[config.mk]
export PLATFORM = asap7
export DESIGN_NAME = gray_codec_pipe
export DESIGN_NICKNAME = d
export VERILOG_FILES = /design/src/rtl/gray_pkg.sv /design/src/rtl/gray_pipe_reg.sv /design/src/rtl/gray_codec_pipe.sv
export SDC_FILE = /design/constraint.sdc
export NUM_CORES = 1
export LEC_CHECK = 0
export ABC_AREA = 1
export BUFFER_PORTS_ARGS = -buffer_cell BUFx4_ASAP7_75t_R
export CAP_MARGIN = 25
export CORE_UTILIZATION = 40
export CORNER = TC
export DETAILED_ROUTE_END_ITERATION = 10
export PLACE_DENSITY = 0.71
export SLEW_MARGIN = 20
export SYNTH_ARGS = -nofsm -noshare
export SYNTH_HDL_FRONTEND = slang
export SYNTH_SLANG_ARGS = --single-unit
[constraint.sdc]
# times in ps, capacitances in fF
create_clock -name sys_clk -period 380 [get_ports sys_clk]
set_clock_uncertainty 15 [all_clocks]
set_input_delay 38 -clock sys_clk [delete_from_list [all_inputs] [get_ports sys_clk]]
set_output_delay 38 -clock sys_clk [all_outputs]
set_load 1 [all_outputs]
[src/rtl/gray_pkg.sv]
// Shared Gray-code definitions: mode encoding and width-agnostic conversion helpers.
package gray_pkg;

    localparam logic MODE_B2G = 1'b0;
    localparam logic MODE_G2B = 1'b1;

    localparam int MAX_WIDTH = 32;

    function automatic logic [MAX_WIDTH-1:0] bin_to_gray(input logic [MAX_WIDTH-1:0] b);
        return b ^ (b >> 1);
    endfunction

    // Callers pass narrower words zero-extended; the zero upper bits leave the
    // prefix XOR of the live bits unchanged, so one 32-bit body serves all widths.
    function automatic logic [MAX_WIDTH-1:0] gray_to_bin(input logic [MAX_WIDTH-1:0] g);
        logic [MAX_WIDTH-1:0] b;
        b[MAX_WIDTH-1] = g[MAX_WIDTH-1];
        for (int i = MAX_WIDTH - 2; i >= 0; i--) begin
            b[i] = b[i+1] ^ g[i];
        end
        return b;
    endfunction

endpackage

[src/rtl/gray_pipe_reg.sv]
// Single valid/ready pipeline register carrying a data word and its conversion mode.
module gray_pipe_reg
    import gray_pkg::*;
#(
    parameter int WIDTH = 8
) (
    input  logic             sys_clk,
    input  logic             sys_rst_n,
    input  logic             in_valid,
    output logic             in_ready,
    input  logic [WIDTH-1:0] in_data,
    input  logic             in_mode,
    output logic             out_valid,
    input  logic             out_ready,
    output logic [WIDTH-1:0] out_data,
    output logic             out_mode
);

    // Handshake: a word moves on a rising edge where valid and ready are both 1.
    // valid never looks at ready; ready may follow the downstream ready combinationally.
    assign in_ready = !out_valid || out_ready;

    always_ff @(posedge sys_clk or negedge sys_rst_n) begin
        if (!sys_rst_n) begin
            out_valid <= 1'b0;
            out_data  <= '0;
            out_mode  <= MODE_B2G;
        end else if (in_ready) begin
            out_valid <= in_valid;
            if (in_valid) begin
                out_data <= in_data;
                out_mode <= in_mode;
            end
        end
    end

endmodule

[src/rtl/gray_codec_pipe.sv]
// Two-stage binary<->Gray converter: capture register, conversion, result register, transfer counter.
module gray_codec_pipe
    import gray_pkg::*;
#(
    parameter int WIDTH   = 8,
    parameter bit SAT_CNT = 1'b1
) (
    input  logic             sys_clk,
    input  logic             sys_rst_n,
    input  logic             in_valid,
    output logic             in_ready,
    input  logic             in_mode,
    input  logic [WIDTH-1:0] in_data,
    output logic             out_valid,
    input  logic             out_ready,
    output logic [WIDTH-1:0] out_data,
    output logic             out_mode,
    output logic [15:0]      xfer_cnt
);

    logic             s1_valid;
    logic             s1_mode;
    logic             s2_ready;
    logic [WIDTH-1:0] s1_data;
    logic [WIDTH-1:0] conv_data;
    logic [31:0]      s1_ext;

    gray_pipe_reg #(.WIDTH(WIDTH)) u_s1 (
        .sys_clk   (sys_clk),
        .sys_rst_n (sys_rst_n),
        .in_valid  (in_valid),
        .in_ready  (in_ready),
        .in_data   (in_data),
        .in_mode   (in_mode),
        .out_valid (s1_valid),
        .out_ready (s2_ready),
        .out_data  (s1_data),
        .out_mode  (s1_mode)
    );

    assign s1_ext = 32'(s1_data);

    always_comb begin
        conv_data = WIDTH'(bin_to_gray(s1_ext));
        if (s1_mode == MODE_G2B) begin
            conv_data = WIDTH'(gray_to_bin(s1_ext));
        end
    end

    gray_pipe_reg #(.WIDTH(WIDTH)) u_s2 (
        .sys_clk   (sys_clk),
        .sys_rst_n (sys_rst_n),
        .in_valid  (s1_valid),
        .in_ready  (s2_ready),
        .in_data   (conv_data),
        .in_mode   (s1_mode),
        .out_valid (out_valid),
        .out_ready (out_ready),
        .out_data  (out_data),
        .out_mode  (out_mode)
    );

    // Counts completed output transfers; saturating or wrapping at all-ones.
    always_ff @(posedge sys_clk or negedge sys_rst_n) begin
        if (!sys_rst_n) begin
            xfer_cnt <= 16'd0;
        end else if (out_valid && out_ready) begin
            if (SAT_CNT && xfer_cnt == 16'hFFFF) begin
                xfer_cnt <= xfer_cnt;
            end else begin
                xfer_cnt <= xfer_cnt + 16'd1;
            end
        end
    end

endmodule

==> flow_summary.toml, run 1 <==
[run_status]
status = "finished clean"

[clocking]
htreeDepth = 2
clock-sinks = 36
ctsHoldBuffers = 11
clk_latency_ps = 54
cts_buffers = 5
cts_tree = "done"
clockBufferDepth = 2
cts_setup_buffers = 0
cts.clk_slew.worst_paths_ps = 36
cts_resized = 0
root_buffer = "BUFx2"

[timing]
rsz0062_at_grt = "no"
layout_setup_ws_ps = 61.25
max_freq_ghz = 3.137
hold_viol = 0
drv_slew = 0
tns_ps = 0
setup_viol = 0
min_period_ps = 318.7
relSlewSlack_pct = 50.26
fin_crit_sh_pct = 83.88
worstMarginPinSlew_ps = 159.2

[synthesis]
synth.avg_cell_area_um2 = 0.1445
ys_seq_area_share_pct = 45.20
ys_seq_elements = 36
synth.distinct_cells = 25
syn_area_um2 = 30.20
yosysWarnings = 1
syn_inst = 209

[setup_path]
cp-start-kind = "register"
path_class = "register to register"
crit_required_ps = 404
worst_setup_path_end_kind = "register"
crit_path_max_fanout = 14
worst_ep_arrival_time_ps = 342

[worst_hold_path]
min_path_type = "input port to register"

[grt]
grt_max_degree = 37
grt_pass1_wl_um = 861
grt_pass1_vias = 1985
grt_overflow = 0
grt_use_total_pct = 5.883

[placement]
globalplace.congestion = 0.5358
port_buffers = 39
pre_cts_ws_ps = 64.81
dp.final_hpwl_um = 401

[route]
drt_iter0_drc = 35
drtPass1Iterations = 2
num_vias = 1993
ant_nets = 0
via_per_inst = 5.506
route.detailed.drc = 0
wire_per_inst_um = 1.428
drt_wl_total_um = 517

[die]
core_area_um2 = 72.32
die_h_um = 10.69
rows = 31
die_area_um2 = 114.2
initial_core_util_pct = 41.75
ioPinCount = 40
die_width_um = 10.69

[final_layout]
antenna_cells = 0
syn2layout_area_growth_pct = 28.68
drive_gt1_share_pct = 35.33
filler_cell_count = 404
fin_nets = 312

[power]
power_uw = 429.5
cellLeakagePower_uw = 0.02746
worst_ir_drop_vdd_v = 0.002775
p_per_area_nw_per_um2 = 11050

[job]
cap_violations = 0
==> cells by family (layout without fill, tap and decap cells) <==
kind of cell | Yosys count | after routing | synth area share [%]
other cells | 1 | 36 | 0.1449
simple gates | 71 | 71 | 21.58
xor+xnor | 24 | 24 | 12.84
buf+inv | 39 | 95 | 7.098
compound gates | 38 | 38 | 13.13
flops | 36 | 36 | 45.20
==> final timing paths <==
check	to	slack, ps	start	cells after the start
worst min-delay path	u_s1.out_data[1]$_DFFE_PN0P_	6	in_data[1]	3
worst max-delay path	xfer_cnt[8]$_DFFE_PN0P_	61	xfer_cnt[3]$_DFFE_PN0P_	7
max in group asynchronous	xfer_cnt[13]$_DFFE_PN0P_	283	sys_rst_n	3
worst max register to register	xfer_cnt[8]$_DFFE_PN0P_	61	xfer_cnt[3]$_DFFE_PN0P_	7
min in group asynchronous	u_s2.out_data[0]$_DFFE_PN0P_	28	sys_rst_n	3
worst min register to register	u_s2.out_data[2]$_DFFE_PN0P_	41	u_s2.out_data[2]$_DFFE_PN0P_	1
==> final cells by class <==
| cell class | count | area [um2] | area share, % |
|---|---|---|---|
| multi-input combinational | 133 | 14.36 | 36.96 |
| tie | 36 | 1.575 | 4.053 |
| tap | 62 | 1.808 | 4.653 |
| inverter | 35 | 1.633 | 4.203 |
| timing repair buffer | 52 | 4.957 | 12.76 |
| clock inverter | 1 | 0.1021 | 0.2627 |
| clock buffer | 7 | 0.7727 | 1.989 |
| sequential | 36 | 13.65 | 35.12 |
==> synthesized netlist by cell type, drive strengths merged <==
master	n	share of area, %
AND2	4	1.4
AND3	12	3.5
AND4	2	0.68
AO21	14	4.1
AOI21	8	3.1
AOI22	3	1.4
BUF	4	1.7
DFFASRHQN	36	45
INV	35	5.4
NAND2	22	6.8
NOR2	27	8.0
OA21	10	3.4
OAI21	3	1.2
OR3	1	0.29
OR4	3	1.0
TIEHI	1	0.14
XNOR2	2	1.1
XOR2	22	12
==> per-layer routing <==
| layer | track usage (%) | vias to the layer above | wire length, um |
|---|---|---|---|
| M1 | - | 790 | - |
| M2 | 12.02 | 1100 | 187 |
| M3 | 12.47 | 76 | 270 |
| M4 | 2.164 | 27 | 39 |
| M5 | 1.988 | 0 | 19 |
| M6 | 0 | 0 | 0 |
| M7 | 0 | - | 0 |
==> cell usage in the layout (no fill, tap or decap), drive strengths merged <==
| cell type | synthesis | layout |
|---|---|---|
| BUF | 4 | 59 |
| AND3 | 12 | 12 |
| INV | 35 | 36 |
| OR3 | 1 | 1 |
| OR4 | 3 | 3 |
| OA21 | 10 | 10 |
| AND4 | 2 | 2 |
| XNOR2 | 2 | 2 |
| NAND2 | 22 | 22 |
| TIEHI | 1 | 36 |
| AND2 | 4 | 4 |
| DFFASRHQN | 36 | 36 |
| OAI21 | 3 | 3 |
| AOI21 | 8 | 8 |
| AOI22 | 3 | 3 |
| AO21 | 14 | 14 |
| XOR2 | 22 | 22 |
| NOR2 | 27 | 27 |
==> where the power goes <==
part           switching (uW)  internal [uW]  leakage, uW
combinational            84.3            104       0.0201
clock                    40.1           37.1      0.00108
sequential               29.7            135      0.00630
total                     154            275       0.0275
==> sequential cells by signal (all words and copies together) (netlist names) <==
signal	count
u_s2.out_valid	1
u_s1.out_mode	1
xfer_cnt	16
u_s1.out_valid	1
u_s2.out_data	8
u_s2.out_mode	1
u_s1.out_data	8
==> worst max-delay path, cell delays in order, from the launching register on <==
cell         delay (ps)
DFFASRHQNx1          82
OR4x1                56
NOR2x1               21
AND2x4               23
NOR2x2               33
BUFx3                42
NOR2x1               13
AO21x1               17
==> through the flow <==
stage	instance area (um2)	hold slack (ps)	instances	util (%)
2_1_floorplan	31.73	1.837	244	-
3_5_place_dp	37.18	43.68	343	51.41
6_report	38.86	5.742	362	53.73
4_1_cts	38.86	5.456	362	53.73
5_1_grt	38.86	3.681	362	53.73
3_3_place_gp	37.18	43.12	343	51.41
(Power assumes the default switching activity.)
==> run 2: changes to the inputs <==
PLACE_DENSITY = 0.73   (was 0.71)
clock period = 280 ps   (was 380 ps; I/O delays follow)
==> run 2 against run 1 <==
Compared with the run above:
- utilization is 5.3 points higher
- highest routed layer unchanged
- critical path type unchanged
- fmax is 16% higher
- non-clock buffer count is 45 higher
- first-iteration DRC count is 14% lower
- power is 44% higher
- sequential power is 27% higher
- critical path depth stayed put
- critical endpoint is now xfer_cnt[0]$_DFFE_PN0P_
- die area stayed put
- worst setup slack worse by 56 ps
==> flow_summary.toml, run 2 (synthesis results as in run 1) <==
[placement]
port_buffers = 39
globalplace.congestion = 0.5330
dp.final_hpwl_um = 432.2

[final_layout]
largest_reg_flops = 16
syn2layout_area_growth_pct = 41.29
final_common_cell = "BUFx4"
reg.largest.list = "xfer_cnt x16, u_s1.out_data x8, u_s2.out_data x8"
multi_input_area_um2 = 14.43
layout_common_cells = "BUFx4, DFFASRHQNx1, TIEHIx1"
antenna_cells = 0
filler_cell_count = 402
drive_gt1_share_pct = 44.35
regMostFlops = "xfer_cnt"
seqCellArea_um2 = 13.65
fin_nets = 357

[setup_path]
r2r-start = "xfer_cnt[13]$_DFFE_PN0P_"
r2r_end = "xfer_cnt[0]$_DFFE_PN0P_"
reg2reg_slack_ps = 5
max_stage_delay_ps = 70
rr_worst_depth = 7
crit_buf_inv = 1
worst_ep_arrival_time_ps = 297
critPathTopFamily = "simple AND/OR/NAND/NOR gates"
cp_cell_sequence = "NOR2x1 -> AND3x1 -> AND2x2 -> AND2x4 -> NOR2x2 -> BUFx6f -> XOR2x2"
crit_slowest_cell = "DFFASRHQNx1"
crit_path_max_fanout = 8
path_class = "register to register"
cp-start-kind = "register"
crit_required_ps = 302
worst_setup_path_end_kind = "register"

[grt]
grt_pass1_vias = 2191
grt_overflow = 0
grt_max_degree = 37
grt_pass1_wl_um = 950
grt_use_total_pct = 6.481

[timing]
drv_slew = 0
max_freq_ghz = 3.636
setup_viol = 0
hold_ws_ps = 11.24
fin_crit_sh_pct = 98.23
relSlewSlack_pct = 50.40
min_period_ps = 275.0
hold_viol = 0
worstMarginPinSlew_ps = 158.7

[clocking]
htreeDepth = 2
clockBufferDepth = 2
clk_latency_ps = 54
root_buffer = "BUFx2"
cts_buffers = 5
cts_tree = "done"
cts.clk_slew.worst_paths_ps = 38
clock-sinks = 36

[power]
cellLeakagePower_uw = 0.03322
power_uw = 617.6
p_per_area_nw_per_um2 = 14480
worst_ir_drop_vdd_v = 0.003427

[die]
rows = 31
die_width_um = 10.69
initial_core_util_pct = 41.75
core_area_um2 = 72.32
die_area_um2 = 114.2
ioPinCount = 40
die_h_um = 10.69

[run_status]
status = "finished clean"

[route]
via_per_inst = 5.425
drtPass1Iterations = 2
ant_nets = 0
drt_iter0_drc = 30
num_vias = 2208
drt_wl_total_um = 572
wire_per_inst_um = 1.405
route.detailed.drc = 0

[worst_hold_path]
holdPathEnd = "u_s1.out_mode$_DFFE_PN0P_"
hold_depth = 4
min_path_type = "input port to register"
worstHoldStart = "in_mode"

[job]
cap_violations = 0
==> run 2: worst max path at each step <==
stage	from	end	depth (start not counted)
floorplan	xfer_cnt[3]$_DFFE_PN0P_	xfer_cnt[7]$_DFFE_PN0P_	7
global placement	xfer_cnt[12]$_DFFE_PN0P_	xfer_cnt[0]$_DFFE_PN0P_	7
detailed placement	u_s1.out_data[6]$_DFFE_PN0P_	u_s2.out_data[3]$_DFFE_PN0P_	6
CTS	u_s1.out_data[6]$_DFFE_PN0P_	u_s2.out_data[3]$_DFFE_PN0P_	6
global route	xfer_cnt[12]$_DFFE_PN0P_	xfer_cnt[0]$_DFFE_PN0P_	7
finish	xfer_cnt[13]$_DFFE_PN0P_	xfer_cnt[0]$_DFFE_PN0P_	7
==> run 2: layer usage <==
metal  wire length (um)  up-vias  GRT usage [%]
M3                  307      100          14.21
M6                    0        0              0
M5                   17        0          1.725
M7                    0        -              0
M4                   50       28          2.705
M2                  198     1200          12.78
M1                    -      880              -
==> run 2: repair_timing <==
item | in CTS | in global routing
hold buffers | 22 | 1
setup endpoints to repair | 1 | 6
pin swaps | 0 | 4
hold endpoints to repair | 47 | 1
resized for setup | 2 | 2
setup buffers | 0 | 5
==> run 2: cell type report <==
class                           instances  share of cell area, %
Tap cell                               62                  4.238
Clock inverter                          2                 0.3759
Inverter                               35                  3.828
Timing Repair Buffer                   97                  20.71
Clock buffer                            6                  1.333
Multi-Input combinational cell        133                  33.83
Sequential cell                        36                  31.99
Tie cell                               36                  3.691
==> run 2: metrics by stage <==
stage | util (%) | worst slack [ps] | setup TNS [ps] | instance area [um2] | cells
CTS | 58.19 | 0.3538 | 0 | 42.08 | 401
detailed placement | 54.88 | 4.298 | 0 | 39.69 | 371
finish | 58.99 | 4.969 | 0 | 42.66 | 407
floorplan | - | 0.3138 | 0 | 31.73 | 244
global route | 58.99 | -0.02356 | -0.02356 | 42.66 | 407
global placement | 54.88 | 7.573 | 0 | 39.69 | 371
==> run 2: worst register-to-register path: cells and delay by family, from the launching register on <==
kind | cells | stage delay (ps)
DFF | 1 | 70
xor gates and xnor gates | 1 | 35
buffers and inverters | 1 | 30
and+or+nand+nor | 5 | 108
==> run 2: where the power goes <==
group          total (uW)  internal (uW)  switching, uW
sequential            208            183           25.0
combinational         319            179            140
clock                91.1           36.4           54.7
total                 618            398            220
==> run 3: changes to the inputs <==
CORE_MARGIN = 1.2   (was default)
GPL_TIMING_DRIVEN = 0   (was default)
PLACE_DENSITY = default   (was 0.73)
==> run 3 against run 2 <==
Compared with the run above:
- final cell count shrank 3.4%
- sequential share of layout area grew 0.82 points
- critical path type unchanged
- critical endpoint is now xfer_cnt[10]$_DFFE_PN0P_
- fmax shrank 0.79%
- sequential cell count is the same
- combinational power shrank 6.3%
==> flow_summary.toml, run 3 (synthesis results as in run 1) <==
[route]
drtPass1Iterations = 3
drt_iter0_drc = 45
drt_wl_total_um = 563
via_per_inst = 5.394
num_vias = 2120
ant_nets = 0
route.detailed.drc = 0
wire_per_inst_um = 1.433

[worst_hold_path]
worstHoldStart = "out_ready"
holdPathEnd = "u_s2.out_valid$_DFFE_PN0P_"
min_path_type = "input port to register"
hold_depth = 4

[run_status]
status = "finished clean"

[grt]
grt_pass1_wl_um = 910
grt_use_total_pct = 5.693
grt_overflow = 0
grt_pass1_vias = 1962
grt_max_degree = 37

[job]
cap_violations = 0

[clocking]
cts.clk_slew.worst_paths_ps = 34
cts_tree = "done"
htreeDepth = 2
cts_buffers = 5
clockBufferDepth = 2
clock-sinks = 36
root_buffer = "BUFx2"
clk_latency_ps = 52

[placement]
port_buffers = 39
globalplace.congestion = 0.5419
dp.cells = 345
dp.final_hpwl_um = 417
placed_cell_area_um2 = 37.51

[timing]
fin_crit_sh_pct = 99.01
relSlewSlack_pct = 48.31
worstMarginPinSlew_ps = 165.4
min_period_ps = 277.2
hold_viol = 0
drv_slew = 0
rsz0062_at_grt = "yes"
max_freq_ghz = 3.607
setup_viol = 0
hold_ws_ps = 6.619

[die]
ioPinCount = 40
core_area_um2 = 72.32
die_width_um = 11.09
die_area_um2 = 122.9
initial_core_util_pct = 41.75
rows = 31
die_h_um = 11.09

[setup_path]
crit_path_max_fanout = 10
worst_ep_arrival_time_ps = 296
crit_slowest_cell = "DFFASRHQNx1"
cp_cell_sequence = "OR4x1 -> NOR2x1 -> AND2x4 -> NOR2x2 -> BUFx12f -> NAND2x2 -> XOR2x1"
cp-start-kind = "register"
r2r_end = "xfer_cnt[10]$_DFFE_PN0P_"
path_class = "register to register"
reg2reg_slack_ps = 3
rr_worst_depth = 7
worst_setup_path_end_kind = "register"
max_stage_delay_ps = 74
r2r-start = "xfer_cnt[0]$_DFFE_PN0P_"
crit_required_ps = 299

[final_layout]
drive_gt1_share_pct = 42.30
reg.largest.list = "xfer_cnt x16, u_s1.out_data x8, u_s2.out_data x8"
largest_reg_flops = 16
finalInstanceArea_um2 = 41.60
layout_common_cells = "BUFx4, DFFASRHQNx1, TIEHIx1"
final_common_cell = "BUFx4"
syn2layout_area_growth_pct = 37.76
final_util_pct = 57.52
regMostFlops = "xfer_cnt"
antenna_cells = 0
final_cells = 393
fin_nets = 344

[power]
p_per_area_nw_per_um2 = 14410
worst_ir_drop_vdd_v = 0.002774
cellLeakagePower_uw = 0.03126
## run 3: changes by cell type in the layout (fill, tap and decap cells not counted), sizes merged
cell,delta
BUF,-12
INV,-2
## run 3: how the worst max path moves through the flow
stage,depth (start not counted),startpoint,to,slack (ps)
detailed placement,7,xfer_cnt[3]$_DFFE_PN0P_,xfer_cnt[7]$_DFFE_PN0P_,-15
global placement,7,xfer_cnt[3]$_DFFE_PN0P_,xfer_cnt[7]$_DFFE_PN0P_,-15
floorplan,7,xfer_cnt[3]$_DFFE_PN0P_,xfer_cnt[7]$_DFFE_PN0P_,0.3
CTS,7,xfer_cnt[0]$_DFFE_PN0P_,xfer_cnt[10]$_DFFE_PN0P_,-0.9
finish,7,xfer_cnt[0]$_DFFE_PN0P_,xfer_cnt[10]$_DFFE_PN0P_,3
global route,6,u_s1.out_data[7]$_DFFE_PN0P_,u_s2.out_data[3]$_DFFE_PN0P_,-4
## run 3: layout make-up
type	instances	area, um2
Fill cell	433	30.72
Multi-Input combinational cell	133	14.54
Sequential cell	36	13.65
Timing Repair Buffer	80	7.246
Tap cell	62	1.808
Inverter	35	1.633
Tie cell	36	1.575
Clock buffer	7	0.6415
Buffer	4	0.5103
## run 3: metrics by stage
stage	power [uW]	worst slack [ps]	TNS, ps
2_1_floorplan	400.8	0.3138	0
3_3_place_gp	482.4	-14.62	-56.00
3_5_place_dp	483.8	-15.26	-63.85
4_1_cts	588.0	-0.9224	-0.9224
5_1_grt	622.8	-3.860	-8.010
6_report	599.2	2.780	0
## run 3: routing by layer
metal  GRT usage (%)  routed length, um  up-vias
M4             1.993                 32       22
M7                 0                  0        -
M6                 0                  0        0
M2             13.75                258     1175
M1                 -                  -      853
M5             1.997                 22        0
M3             10.25                250       70
## run 3: what timing repair did
action	in CTS	in global routing
setup buffers	10	9
pin swaps	0	4
resized for setup	1	2
endpoints found under the hold margin	47	7
setup endpoints to repair	15	9
hold buffers	15	7
## run 3: worst max-delay path, delay by kind of cell, from the launching register on
kind                      cells  cell delay (ps)
and+or+nand+nor               5              121
DFF                           1               74
buffers and inverters         1               26
xor gates and xnor gates      1               21
## run 3: power breakdown
group          switching (uW)  internal [uW]
registers                31.8            183
clock network            49.3           36.7
logic                     131            167
total                     213            387
